$ cat src/rtl/vme_pkg.sv
// rtl/vme_pkg.sv - shared constants and state encoding for the VME bus requester
// Contents:
//   ACTIVE / INACTIVE       levels of the active-low VME lines
//   DEFAULT_SYNC_STAGES     default depth of the input synchronisers
//   ST_* / req_state_e      requester state encoding
package vme_pkg;

  localparam logic ACTIVE   = 1'b0;
  localparam logic INACTIVE = 1'b1;

  localparam int DEFAULT_SYNC_STAGES = 2;

  localparam logic [2:0] ST_IDLE     = 3'd0;
  localparam logic [2:0] ST_REQUEST  = 3'd1;
  localparam logic [2:0] ST_WAIT_DTB = 3'd2;
  localparam logic [2:0] ST_OWNED    = 3'd3;
  localparam logic [2:0] ST_RELEASE  = 3'd4;

  typedef enum logic [2:0] {
    IDLE     = ST_IDLE,
    REQUEST  = ST_REQUEST,
    WAIT_DTB = ST_WAIT_DTB,
    OWNED    = ST_OWNED,
    RELEASE  = ST_RELEASE
  } req_state_e;

endpackage

$ cat src/rtl/vme_sync.sv
// rtl/vme_sync.sv - N-flop synchroniser for asynchronous VME inputs
// Ports:
//   clock   system clock
//   reset   synchronous active-high reset, loads RESET_VAL into every stage
//   d       asynchronous input
//   q       synchronised output, STAGES clocks behind d
module vme_sync #(
  parameter int               STAGES    = 2,
  parameter int               WIDTH     = 1,
  parameter logic [WIDTH-1:0] RESET_VAL = '1
) (
  input  logic             clock,
  input  logic             reset,
  input  logic [WIDTH-1:0] d,
  output logic [WIDTH-1:0] q
);

  logic [WIDTH-1:0] stage [STAGES];

  always_ff @(posedge clock) begin
    if (reset) begin
      for (int i = 0; i < STAGES; i++) stage[i] <= RESET_VAL;
    end else begin
      stage[0] <= d;
      for (int i = 1; i < STAGES; i++) stage[i] <= stage[i-1];
    end
  end

  assign q = stage[STAGES-1];

endmodule

$ cat src/rtl/vme_bus_requester.sv
// rtl/vme_bus_requester.sv - card-side VME bus requester on one BR/BG level
// Optional feature: define VME_REQ_FAIR_EN for a fair requester (waits for
// BR[BR_LEVEL] to be released by others before requesting).
// Ports:
//   clock, reset          system clock, synchronous active-high reset
//   local_req             local master wants the bus (level)
//   local_cycle_active    local master mid-transfer, blocks release
//   local_grant           bus owned, local master may drive the DTB
//   vme_bgin / vme_bgout  BG daisy chain in / out, active-low
//   vme_br_in             sensed BR[BR_LEVEL] (fair build only)
//   vme_br_drive          1 = pull BR[BR_LEVEL] low
//   vme_bbsy_in           sensed BBSY, active-low
//   vme_bbsy_drive        1 = pull BBSY low
//   vme_bclr              bus clear, active-low
//   vme_address_strobe    sensed AS, active-low
module vme_bus_requester
  import vme_pkg::*;
#(
  parameter int BR_LEVEL         = 3,
  parameter int RELEASE_ON_CLEAR = 1,
  parameter int BBSY_MIN_CYCLES  = 8,
  parameter int SYNC_STAGES      = DEFAULT_SYNC_STAGES
) (
  input  logic       clock,
  input  logic       reset,
  input  logic       local_req,
  input  logic       local_cycle_active,
  output logic       local_grant,
  input  logic [3:0] vme_bgin,
  output logic [3:0] vme_bgout,
  input  logic       vme_br_in,
  output logic       vme_br_drive,
  input  logic       vme_bbsy_in,
  output logic       vme_bbsy_drive,
  input  logic       vme_bclr,
  input  logic       vme_address_strobe
);

  localparam logic [1:0] LVL   = BR_LEVEL[1:0];
  localparam int         CNT_W = (BBSY_MIN_CYCLES > 1) ? $clog2(BBSY_MIN_CYCLES) : 1;
  localparam logic [CNT_W-1:0] HOLD_LOAD = CNT_W'(BBSY_MIN_CYCLES - 1);

  logic [3:0] bgin_s;
  logic       br_s, bbsy_s, bclr_s, as_s;

  vme_sync #(.STAGES(SYNC_STAGES), .WIDTH(4), .RESET_VAL(4'hF)) u_sync_bgin (
    .clock(clock), .reset(reset), .d(vme_bgin), .q(bgin_s));
  vme_sync #(.STAGES(SYNC_STAGES), .WIDTH(1), .RESET_VAL(1'b1)) u_sync_br (
    .clock(clock), .reset(reset), .d(vme_br_in), .q(br_s));
  vme_sync #(.STAGES(SYNC_STAGES), .WIDTH(1), .RESET_VAL(1'b1)) u_sync_bbsy (
    .clock(clock), .reset(reset), .d(vme_bbsy_in), .q(bbsy_s));
  vme_sync #(.STAGES(SYNC_STAGES), .WIDTH(1), .RESET_VAL(1'b1)) u_sync_bclr (
    .clock(clock), .reset(reset), .d(vme_bclr), .q(bclr_s));
  vme_sync #(.STAGES(SYNC_STAGES), .WIDTH(1), .RESET_VAL(1'b1)) u_sync_as (
    .clock(clock), .reset(reset), .d(vme_address_strobe), .q(as_s));

  // Sensed BBSY is not needed: ownership is decided by the daisy chain and AS.
  logic unused_bbsy;
  assign unused_bbsy = bbsy_s;

  logic br_clear;
`ifdef VME_REQ_FAIR_EN
  assign br_clear = (br_s == INACTIVE);
`else
  logic unused_br;
  assign br_clear  = 1'b1;
  assign unused_br = br_s;
`endif

  req_state_e       state, state_next;
  logic             pass_latch, pass_next, bg_prev;
  logic [CNT_W-1:0] hold_cnt;
  logic [3:0]       bgout_next;
  logic             bg_active, bg_rise, clear_req, release_ok;

  assign bg_active = (bgin_s[LVL] == ACTIVE);
  assign bg_rise   = bg_active && (bg_prev == INACTIVE);

  // A grant is passed only if it starts while we are not requesting; once
  // passing, it keeps passing until BG goes away, whatever local_req does.
  always_comb begin
    pass_next = pass_latch;
    if (!bg_active)
      pass_next = 1'b0;
    else if (bg_rise && state != REQUEST)
      pass_next = 1'b1;
  end

  assign clear_req  = (RELEASE_ON_CLEAR != 0) && (bclr_s == ACTIVE);
  assign release_ok = (hold_cnt == '0) && !local_cycle_active &&
                      (!local_req || clear_req);

  always_comb begin
    state_next = state;
    unique case (state)
      // pass_next (not pass_latch) so a grant arriving this very cycle is
      // passed down the chain instead of racing our own request.
      IDLE:     if (local_req && !pass_next && br_clear) state_next = REQUEST;
      // Absorb wins over withdrawal so the grant is never lost to the chain.
      REQUEST:  if (bg_active)               state_next = WAIT_DTB;
                else if (!local_req)         state_next = IDLE;
      WAIT_DTB: if (as_s == INACTIVE)        state_next = OWNED;
      OWNED:    if (release_ok)              state_next = RELEASE;
      // Hold off until the old grant is gone so it cannot be reused.
      RELEASE:  if (!bg_active)              state_next = IDLE;
      default:                               state_next = IDLE;
    endcase
  end

  always_comb begin
    bgout_next      = bgin_s;
    bgout_next[LVL] = pass_next ? bgin_s[LVL] : INACTIVE;
  end

  always_ff @(posedge clock) begin
    if (reset) begin
      state          <= IDLE;
      pass_latch     <= 1'b0;
      bg_prev        <= INACTIVE;
      hold_cnt       <= '0;
      local_grant    <= 1'b0;
      vme_br_drive   <= 1'b0;
      vme_bbsy_drive <= 1'b0;
      vme_bgout      <= 4'hF;
    end else begin
      state      <= state_next;
      pass_latch <= pass_next;
      bg_prev    <= bgin_s[LVL];
      // Hold time is measured from BBSY assertion, so it also runs in WAIT_DTB.
      if (state == REQUEST && state_next == WAIT_DTB)
        hold_cnt <= HOLD_LOAD;
      else if ((state == WAIT_DTB || state == OWNED) && hold_cnt != '0)
        hold_cnt <= hold_cnt - CNT_W'(1);
      // Drives are registered decodes of the next state: glitch-free enables.
      local_grant    <= (state_next == OWNED);
      vme_br_drive   <= (state_next == REQUEST);
      vme_bbsy_drive <= (state_next == WAIT_DTB) || (state_next == OWNED);
      vme_bgout      <= bgout_next;
    end
  end

endmodule

$ cat config.mk
export PLATFORM = asap7
export DESIGN_NAME = vme_bus_requester
export DESIGN_NICKNAME = d
export VERILOG_FILES = /design/src/rtl/vme_pkg.sv /design/src/rtl/vme_sync.sv /design/src/rtl/vme_bus_requester.sv
export SDC_FILE = /design/constraint.sdc
export NUM_CORES = 1
export LEC_CHECK = 0
export BUFFER_PORTS_ARGS = -buffer_cell BUFx3_ASAP7_75t_R
export CAP_MARGIN = 10
export CORE_UTILIZATION = 30
export CORNER = WC
export DETAILED_ROUTE_END_ITERATION = 8
export SYNTH_ARGS = -nofsm -noshare
export SYNTH_HDL_FRONTEND = slang
export SYNTH_HIERARCHICAL = 1
export SYNTH_MINIMUM_KEEP_SIZE = 0
export SYNTH_SLANG_ARGS = --single-unit
$ cat constraint.sdc
# times in ps, capacitances in fF
create_clock -name clock -period 373 [get_ports clock]
set_input_delay 74.6 -clock clock [delete_from_list [all_inputs] [get_ports clock]]
set_output_delay 74.6 -clock clock [all_outputs]
set_load 3 [all_outputs]
==> metrics.md, run 1 <==
| Metric | Value |
|---|---|
| Status | `finished, final reports clean` |
| Hold crit path type | `input port to register` |
| Cells after DPL | `169` |
| Most common cell after layout, fill and taps aside | `DFFHQNx1` |
| Largest net degree at the start of global routing | `17` |
| Number of unique standard cell types used by synthesis | `26` |
| Crit path kind | `register to register` |
| Cells after Synth | `~110` |
| Setup WS post-layout | `between 40 and 50 ps` |
| Area Overhead vs Synth | `18.6%` |
| Die width | `around 9.0 um` |
| CTS Sinks | `26` |
| Hold-fix buffers, CTS | `0` |
| CP startpoint kind | `register` |
| WP depth | `4` |
| Final ANT Viol Nets | `0` |
| Reg2reg path depth | `4` |
| Height of the die | `around 9 um` |
| Slowest CP cell | `DFFHQNx1` |
| Pre-CTS setup slack | `about 50 ps` |
| CTS tree | `built` |
| Post-CTS sizing | `0` |
| Clock buffer count from CTS | `3` |
| Setup TNS | `0 ps` |
| DRT Pass-1 Iters | `2` |
| VDD IR-drop max | `~1.2 mV` |
| Reg2reg end | `local_grant$_SDFF_PP0_` |
| Latest clock arrival within the worst-skew pair | `74 ps` |
| Row count | `25` |
| DR iter-0 viols | `4` |
| Crit path from | `hold_cnt[1]$_SDFFE_PP0P_` |
| Actual slew at the worst max-slew pin | `117 ps` |
| Final HPWL DP | `141 um` |
| Post-Route WL | `around 180 um` |
| Sequential area share after synthesis | `51.0%` |
| Total track usage | `under 10%` |
| CTS clk-pin slew, worst paths | `between 60 and 70 ps` |
| GPL Wtd Cong | `around 0.48` |
| Period Utilization, post-route | `between 80% and 90%` |
| Final Setup Violations | `0` |
| Die ar. | `between 80 and 90 um2` |
| Nets | `136` |
| Fin crit period | `about 330 ps` |
| FMAX | `about 3000 MHz` |
| Total grt overflow | `0` |
| Yosys Warn Count | `35` |
| Final hold violations | `0` |
| Number of diodes | `0` |
| Pins Over Slew Limit | `0` |
| Slew margin rel. | `63.6%` |
| Sequential cell area | `roughly 7.6 um2` |
| Mean Syn Cell Area | `0.139 um2` |
| Crit path buffers/inverters | `0` |
| RSZ-0062 raised after global routing | `false` |
| CP cell instances | `NAND2x1, OR4x1, AND5x1, OA31x2` |
| CP Capture Type | `register` |
| Postcts setup bufs | `0` |
| Number of fill cells | `between 200 and 250` |
| Reg2Reg Setup Slack | `between 40 and 50 ps` |
| CTS max path bufs | `2` |
| Leak pwr | `~0.21 uW` |
| Crit-path max FO | `4` |
| CTS root buffer | `BUFx2` |
| Drt wl/cell | `1.02 um` |
| Core region area | `between 40 and 50 um2` |
| # IOs | `19` |
| Input/output buffers | `16` |
| Via count | `about 820` |
| Slowest stage delay, CP | `109 ps` |
| Synthesized Nets | `119` |
| Final std cells w/o fill | `approximately 170` |
| Total power | `roughly 110 uW` |
| Avg Vias per Cell | `about 4.7` |
| Critical Path AT | `about 380 ps` |
| Starting Density | `a little under a third` |
| Clock skew | `around 8.1 ps` |
| PwrDens | `between 6000 and 7000 mW/mm2` |
| Flops & latches, synth | `26` |
| Area of the multi-input gates | `~5.6 um2` |
| Crit path capture | `local_grant$_SDFF_PP0_` |
| Cell Area, Synth | `between 10 and 15 um2` |
| # DRC | `0` |
| Number of global-route vias before repair | `between 800 and 900` |
| Fraction of final layout cells sized beyond drive strength 1 | `between 40 and 50%` |
| CP Data Required Time | `~430 ps` |
| Reg2reg start | `hold_cnt[1]$_SDFFE_PP0P_` |
| CTS H-Tree Depth | `1` |
| First-pass GRT wire length | `between 300 and 400 um` |
| Most frequent cells in the layout | `DFFHQNx1, INVx1, BUFx3` |
| Max-Cap Viols | `0` |
| CP delay by family, top | `simple AND/OR/NAND/NOR gates` |
-- layer usage --
metal	vias up	wire (um)	global-route usage, %
M4	6	19	2.03
M1	369	-	-
M6	0	0	0
M3	31	78	5.78
M2	410	74	5.84
M5	0	4	1.42
M7	-	0	0
-- Yosys cell counts --
| library cell | n | area, um2 |
|---|---|---|
| INVx1 | 17 | 0.744 |
| OR4x1 | 4 | 0.408 |
| AND4x1 | 3 | 0.306 |
| NAND2x2 | 2 | 0.292 |
| OA21x2 | 2 | 0.204 |
| OR5x1 | 2 | 0.233 |
| AO21x1 | 3 | 0.262 |
| OAI21x1 | 1 | 0.117 |
| NAND2x1 | 5 | 0.437 |
| INVx3 | 2 | 0.146 |
| OR2x2 | 9 | 0.787 |
| OR2x6 | 2 | 0.350 |
| OA31x2 | 2 | 0.437 |
| NOR2x2 | 1 | 0.146 |
| AND2x4 | 1 | 0.146 |
| AND2x2 | 2 | 0.175 |
| AOI21x1 | 3 | 0.350 |
| BUFx2 | 5 | 0.365 |
| OA211x2 | 2 | 0.233 |
| NOR2x1 | 1 | 0.0875 |
| AND3x1 | 5 | 0.437 |
| DFFHQNx1 | 26 | 7.58 |
| AND5x1 | 1 | 0.117 |
| INVx2 | 3 | 0.175 |
| OR3x1 | 1 | 0.0875 |
| BUFx4f | 2 | 0.233 |
-- power breakdown --
| part | internal, uW | switching (uW) |
|---|---|---|
| Sequential | 67.2 | 1.46 |
| Clock | 7.52 | 19.0 |
| Combinational | 7.10 | 5.88 |
-- cell type report --
class | instances | share of cell area (%)
sequential | 26 | 43.0
multi-input combinational | 52 | 31.8
timing repair buffer | 19 | 9.18
tap | 50 | 8.27
inverter | 22 | 6.04
clock buffer | 3 | 1.24
clock inverter | 1 | 0.414
-- worst min-delay path by stage --
stage                                             startpoint                                 end  slack [ps]  cells after the start
final                                            vme_bgin[3]  u_sync_bgin/stage[0][3]$_SDFF_PP1_          20                      2
after global routing                             vme_bgin[1]  u_sync_bgin/stage[0][1]$_SDFF_PP1_          12                      2
after CTS                                        vme_bgin[3]  u_sync_bgin/stage[0][3]$_SDFF_PP1_          17                      2
after detailed placement  u_sync_bgin/stage[0][3]$_SDFF_PP1_  u_sync_bgin/stage[0][7]$_SDFF_PP1_          68                      1
after global placement    u_sync_bgin/stage[0][0]$_SDFF_PP1_  u_sync_bgin/stage[0][4]$_SDFF_PP1_          68                      1
after floorplan           u_sync_bgin/stage[0][0]$_SDFF_PP1_  u_sync_bgin/stage[0][4]$_SDFF_PP1_          67                      1
-- logic make-up (layout without fill, tap and decap cells) --
group | after synthesis | in the layout | synth area share, %
simple gates | 39 | 39 | 27.0
buf+inv | 29 | 45 | 11.2
flops | 26 | 26 | 51.0
compound gates | 13 | 13 | 10.8
-- flip-flops by register name, indices dropped and copies added, names as in the netlist --
signal / flops
u_sync_bgin/stage: 8
pass_latch: 1
state: 3
u_sync_as/stage: 2
vme_bgout: 4
bg_prev: 1
u_sync_bclr/stage: 2
hold_cnt: 3
local_grant: 1
vme_br_drive: 1
-- stage by stage --
step	cell area, um2	utilization, %	hold slack (ps)
2_1_floorplan	14.9	-	67.1
3_3_place_gp	17.3	36.9	67.7
3_5_place_dp	17.3	36.9	67.8
4_1_cts	17.6	37.5	17.3
5_1_grt	17.6	37.5	12.2
6_report	17.6	37.5	19.8
Note: power is estimated with default switching activity, not from simulation.
==> run 2: changes to the inputs <==
--- a/config.mk
+++ b/config.mk
@@ -7,9 +7,10 @@
 export LEC_CHECK = 0
 export BUFFER_PORTS_ARGS = -buffer_cell BUFx3_ASAP7_75t_R
 export CAP_MARGIN = 10
-export CORE_UTILIZATION = 30
+export CORE_UTILIZATION = 54
 export CORNER = WC
 export DETAILED_ROUTE_END_ITERATION = 8
+export PLACE_DENSITY = 0.78
 export SYNTH_ARGS = -nofsm -noshare
 export SYNTH_HDL_FRONTEND = slang
 export SYNTH_HIERARCHICAL = 1
==> metrics.md, run 2 (synthesized netlist as in run 1, its figures left out) <==
| Metric | Value |
|---|---|
| Slowest stage delay, CP | `107 ps` |
| Row count | `19` |
| Period Utilization, post-route | `between 80% and 90%` |
| CTS max path bufs | `2` |
| Via count | `between 800 and 900` |
| Critical Path AT | `between 300 and 400 ps` |
| Pins Over Slew Limit | `0` |
| CP startpoint kind | `register` |
| CTS tree | `built` |
| Fraction of final layout cells sized beyond drive strength 1 | `41.5%` |
| # IOs | `19` |
| Die width | `7.25 um` |
| Clock buffer count from CTS | `3` |
| DR iter-0 viols | `33` |
| Fin crit period | `320 ps` |
| GPL Wtd Cong | `around 0.47` |
| Setup TNS | `0 ps` |
| Core region area | `approximately 27 um2` |
| VDD IR-drop max | `~3.4 mV` |
| FMAX | `3120 MHz` |
| Actual slew at the worst max-slew pin | `about 120 ps` |
| Max FFs per register | `8` |
| Most frequent cells in the layout | `DFFHQNx1, INVx1, BUFx3` |
| Hold crit path type | `input port to register` |
| DRT Pass-1 Iters | `2` |
| Die ar. | `between 50 and 60 um2` |
| CP Capture Type | `register` |
| First-pass GRT wire length | `around 300 um` |
| Pre-CTS setup slack | `roughly 58 ps` |
| Total grt overflow | `0` |
| M2 wire length | `~57 um` |
| CTS clk-pin slew, worst paths | `around 67 ps` |
| Leak pwr | `0.210 uW` |
| Total track usage | `4.45%` |
| Crit path kind | `register to register` |
| Routed wl M4 | `~21 um` |
| RSZ-0062 raised after global routing | `false` |
| Max-Cap Viols | `0` |
| Nets | `approximately 140` |
| Final hold violations | `0` |
| Status | `finished, final reports clean` |
| Postcts setup bufs | `0` |
| Avg Vias per Cell | `roughly 5.2` |
| PwrDens | `around 6300 mW/mm2` |
| CP cell instances | `NAND2x1, OR4x1, AND5x1, OA31x2` |
| Hold-fix buffers, CTS | `0` |
| CP Data Required Time | `~430 ps` |
| CTS root buffer | `BUFx2` |
| Largest regs | `u_sync_bgin/stage: 8 flops, vme_bgout: 4 flops` |
| Drt wl/cell | `a little over 1 um` |
| Latest clock arrival within the worst-skew pair | `about 74 ps` |
| Post-CTS sizing | `0` |
| Input/output buffers | `16` |
| Number of global-route vias before repair | `approximately 800` |
| CTS H-Tree Depth | `1` |
| Final Setup Violations | `0` |
| Most common cell after layout, fill and taps aside | `DFFHQNx1` |
| Starting Density | `between 50 and 60%` |
| Largest net degree at the start of global routing | `17` |
| Final ANT Viol Nets | `0` |
| DR WL M3 | `~82 um` |
| Crit-path max FO | `4` |
| Height of the die | `between 7 and 8 um` |
| Biggest register | `u_sync_bgin/stage` |
| # DRC | `0` |
| Clock skew | `7.13 ps` |
| Area Overhead vs Synth | `16.3%` |
| Number of diodes | `0` |
| Hold_ws | `~21 ps` |
| Setup WS post-layout | `approximately 53 ps` |
| Post-Route WL | `between 150 and 200 um` |
| Slowest CP cell | `DFFHQNx1` |
| Slew margin rel. | `about 64%` |
| CTS Sinks | `26` |
| Final HPWL DP | `136 um` |
## run 2: where the power goes
group          total [uW]  internal, uW  switching [uW]
clock network        26.5          7.53            19.0
registers            68.8          67.2            1.45
logic                13.2          7.10            5.96
total                 108          81.9            26.4
## run 2: path summary, 6_finish.rpt
kind                                      start                                  to  slack (ps)  depth (start not counted)
max                    hold_cnt[1]$_SDFFE_PP0P_              local_grant$_SDFF_PP0_          53                          4
min                                 vme_bgin[1]  u_sync_bgin/stage[0][1]$_SDFF_PP1_          21                          2
min reg2reg  u_sync_bgin/stage[0][0]$_SDFF_PP1_  u_sync_bgin/stage[0][4]$_SDFF_PP1_          66                          1
max reg2reg            hold_cnt[1]$_SDFFE_PP0P_              local_grant$_SDFF_PP0_          53                          4
## run 2: area by class of cell
type                            count  area (um2)
Tap cell                           38        1.11
Timing Repair Buffer               19        1.62
Fill cell                         145        9.32
Sequential cell                    26        7.58
Inverter                           22        1.06
Clock buffer                        3       0.219
Multi-Input combinational cell     52        5.61
Clock inverter                      1      0.0729
## run 2: layer usage
metal / global-route usage [%] / part of all wire, %
M2: 8.44 / 34
M3: 9.00 / 49
M4: 2.60 / 13
M5: 1.83 / 3.0
M6: 0 / 0
M7: 0 / 0
## run 2: critical path: cells and delay by family (launching register included)
kind,cells,cell delay [ps]
and+or+nand+nor,3,152
DFF,1,107
AOI/OAI and AO/OA,1,49
## run 2: metrics by stage
step	power [uW]	instances	instance area, um2	utilization [%]
3_3_place_gp	84.3	157	17.0	63.9
2_1_floorplan	81.1	107	14.9	-
5_1_grt	112	161	17.3	65.0
3_5_place_dp	84.6	157	17.0	63.9
6_report	108	161	17.3	65.0
4_1_cts	109	161	17.3	65.0
==> run 3: changes to the inputs <==
--- a/config.mk
+++ b/config.mk
@@ -9,10 +9,9 @@
 export CAP_MARGIN = 10
 export CORE_UTILIZATION = 54
 export CORNER = WC
+export CTS_CLUSTER_SIZE = 30
 export DETAILED_ROUTE_END_ITERATION = 8
-export PLACE_DENSITY = 0.78
+export PLACE_DENSITY = 0.79
 export SYNTH_ARGS = -nofsm -noshare
 export SYNTH_HDL_FRONTEND = slang
-export SYNTH_HIERARCHICAL = 1
-export SYNTH_MINIMUM_KEEP_SIZE = 0
 export SYNTH_SLANG_ARGS = --single-unit
==> metrics.md, run 3 <==
| Metric | Value |
|---|---|
| Number of unique standard cell types used by synthesis | `25` |
| Post-CTS sizing | `0` |
| Final HPWL DP | `approximately 140 um` |
| Post-Route WL | `between 150 and 200 um` |
| Yosys Warn Count | `1` |
| Setup TNS | `0 ps` |
| Leak pwr | `between 0.2 and 0.25 uW` |
| Routed wl M4 | `18 um` |
| Final std cells w/o fill | `154` |
| Avg Vias per Cell | `between 5 and 6` |
| PwrDens | `between 6000 and 7000 mW/mm2` |
| CP startpoint kind | `register` |
| Reg2reg start | `state[1]$_SDFF_PP0_` |
| Reg2reg path depth | `5` |
| CTS clk-pin slew, worst paths | `66 ps` |
| Final hold violations | `0` |
| Final ANT Viol Nets | `0` |
| CTS max path bufs | `2` |
| Core region area | `around 24 um2` |
| GPL Wtd Cong | `0.497` |
| Final core occ | `67.2%` |
| VDD IR-drop max | `about 3.1 mV` |
| Postcts setup bufs | `0` |
| Critical Path AT | `approximately 270 ps` |
| Top cell type's share of synthesized area | `between 50% and 60%` |
| Worst hold start | `reset` |
| First-pass GRT wire length | `a little under 300 um` |
| Status | `finished, final reports clean` |
| Cells on Worst Hold Path | `2` |
| Die ar. | `approximately 50 um2` |
| Largest net degree at the start of global routing | `16` |
| Fin crit period | `approximately 350 ps` |
| Area Overhead vs Synth | `19.0%` |
| Synthesized Nets | `110` |
| Crit path kind | `register to output port` |
| Row count | `18` |
| Hold crit path type | `input port to register` |
| CTS H-Tree Depth | `1` |
| CP Data Required Time | `around 300 ps` |
| WHS Endpoint | `state[2]$_SDFF_PP0_` |
| DRT Pass-1 Iters | `3` |
| Sequential area share after synthesis | `about 55%` |
| Final Setup Violations | `0` |
| Actual slew at the worst max-slew pin | `119 ps` |
| CTS Sinks | `26` |
| FMAX | `around 2900 MHz` |
| Cells after Synth | `between 90 and 100` |
| CTS tree | `built` |
| Reg2Reg Setup Slack | `around 40 ps` |
| Via count | `slightly below 800` |
| Cell with the most instances after synthesis | `DFFHQNx1` |
| Fraction of final layout cells sized beyond drive strength 1 | `a little under two fifths` |
| Finished Cell Area | `between 15 and 20 um2` |
| CTS root buffer | `BUFx2` |
| Latest clock arrival within the worst-skew pair | `74 ps` |
| Reg2reg end | `hold_cnt[0]$_SDFFE_PP0P_` |
| Max FFs per register | `8` |
| Clock skew | `about 7.6 ps` |
| # DRC | `0` |
| Clock buffer count from CTS | `3` |
| RSZ-0062 raised after global routing | `false` |
| Slew margin rel. | `between 60% and 70%` |
| Top post-synthesis cells by count | `DFFHQNx1, INVx1, NAND2x1, OR2x2` |
| Total track usage | `under 10%` |
| CP Capture Type | `output port` |
| Hold-fix buffers, CTS | `0` |
| Pins Over Slew Limit | `0` |
| Die width | `7.05 um` |
| Most used DFF post-synth | `DFFHQNx1` |
| M2 wire length | `approximately 62 um` |
| Async SR Flop Fraction | `0%` |
| Number of diodes | `0` |
| DP Area | `about 16 um2` |
| Most common cell after layout, fill and taps aside | `DFFHQNx1` |
| Input/output buffers | `16` |
| Flops & latches, synth | `26` |
| Largest regs | `u_sync_bgin.stage: 8 flops, vme_bgout: 4 flops` |
| Crit-path max FO | `8` |
| Most frequent cells in the layout | `DFFHQNx1, INVx1, BUFx3` |
| Height of the die | `slightly above 7 um` |
| Biggest register | `u_sync_bgin.stage` |
| DR iter-0 viols | `15` |
| Leading area contributor after synthesis | `DFFHQNx1` |
| Top post-synthesis cells by area | `DFFHQNx1, NAND2x1, INVx1` |
| Total power | `around 110 uW` |
| Number of global-route vias before repair | `778` |
| Nets | `131` |
| Total grt overflow | `0` |
| Cells after DPL | `150` |
| DR WL M3 | `85 um` |
| Max-Cap Viols | `0` |
| Cell Area, Synth | `13.8 um2` |
| Period Utilization, post-route | `93.6%` |
| # IOs | `19` |
| Mean Syn Cell Area | `between 0.1 and 0.15 um2` |
| Starting Density | `a little under three fifths` |
| Drt wl/cell | `1.12 um` |
[run 3: cell types whose count changed in the layout (fill, tap and decap cells not counted), moves of 2 or more]
cell / change
OR2x6: -2
OR2x2: -2
INVx2: -2
AND4x1: -2
NAND2x1: +6
OR4x1: -2
AND2x2: +2
NAND2x2: -2
OA31x2: -2
OR5x1: -2
INVx3: -2
AND4x2: +2
[run 3: routing by layer]
layer  GRT usage (%)  up-vias  share of wire, %
M6                 0        0                 0
M5              2.56        0               3.5
M4              2.25       10                10
M7                 0        -                 0
M1                 -      349                 -
M3              9.31       40                49
M2              8.57      388                36
[run 3: kinds of logic after synthesis]
group,share of synthesized area (%)
AO/OA/AOI/OAI,10.2
AND/OR/NAND/NOR,26.1
flip-flops,55.0
buffers and inverters,8.68
[run 3: critical path: stages (launching register included)]
cell      delay [ps]
DFFHQNx1         138
INVx5             25
BUFx3             37
[run 3: how the worst max path moves through the flow]
| stage | start | end | slack, ps | cells after the start |
|---|---|---|---|---|
| CTS | state[1]$_SDFF_PP0_ | vme_bbsy_drive | 20 | 2 |
| floorplan | state[1]$_SDFF_PP0_ | local_grant$_SDFF_PP0_ | 44 | 6 |
| global placement | state[1]$_SDFF_PP0_ | hold_cnt[0]$_SDFFE_PP0P_ | 45 | 5 |
| global route | state[1]$_SDFF_PP0_ | vme_bbsy_drive | 13 | 2 |
| finish | state[1]$_SDFF_PP0_ | vme_bbsy_drive | 24 | 2 |
| detailed placement | state[1]$_SDFF_PP0_ | hold_cnt[0]$_SDFFE_PP0P_ | 45 | 5 |
[run 3: metrics by stage]
step                      worst slack, ps  hold slack, ps
after floorplan                      43.7            67.4
after global placement               45.4            67.4
after detailed placement             44.7            67.7
after CTS                            20.2            12.4
after global routing                 13.0            11.4
final                                24.0            13.6
[run 3: cell type report]
| cell class | instances | area (um2) |
|---|---|---|
| Fill cell | 137 | 8.00 |
| Sequential cell | 26 | 7.58 |
| Multi-Input combinational cell | 51 | 5.00 |
| Timing Repair Buffer | 19 | 1.62 |
| Tap cell | 36 | 1.05 |
| Inverter | 18 | 0.860 |
| Clock buffer | 3 | 0.219 |
| Clock inverter | 1 | 0.0729 |
[run 3: power by group]
group	internal [uW]	switching (uW)	leakage (uW)
logic	6.79	5.63	0.121
clock network	7.53	18.9	0.00389
registers	67.2	1.29	0.0800
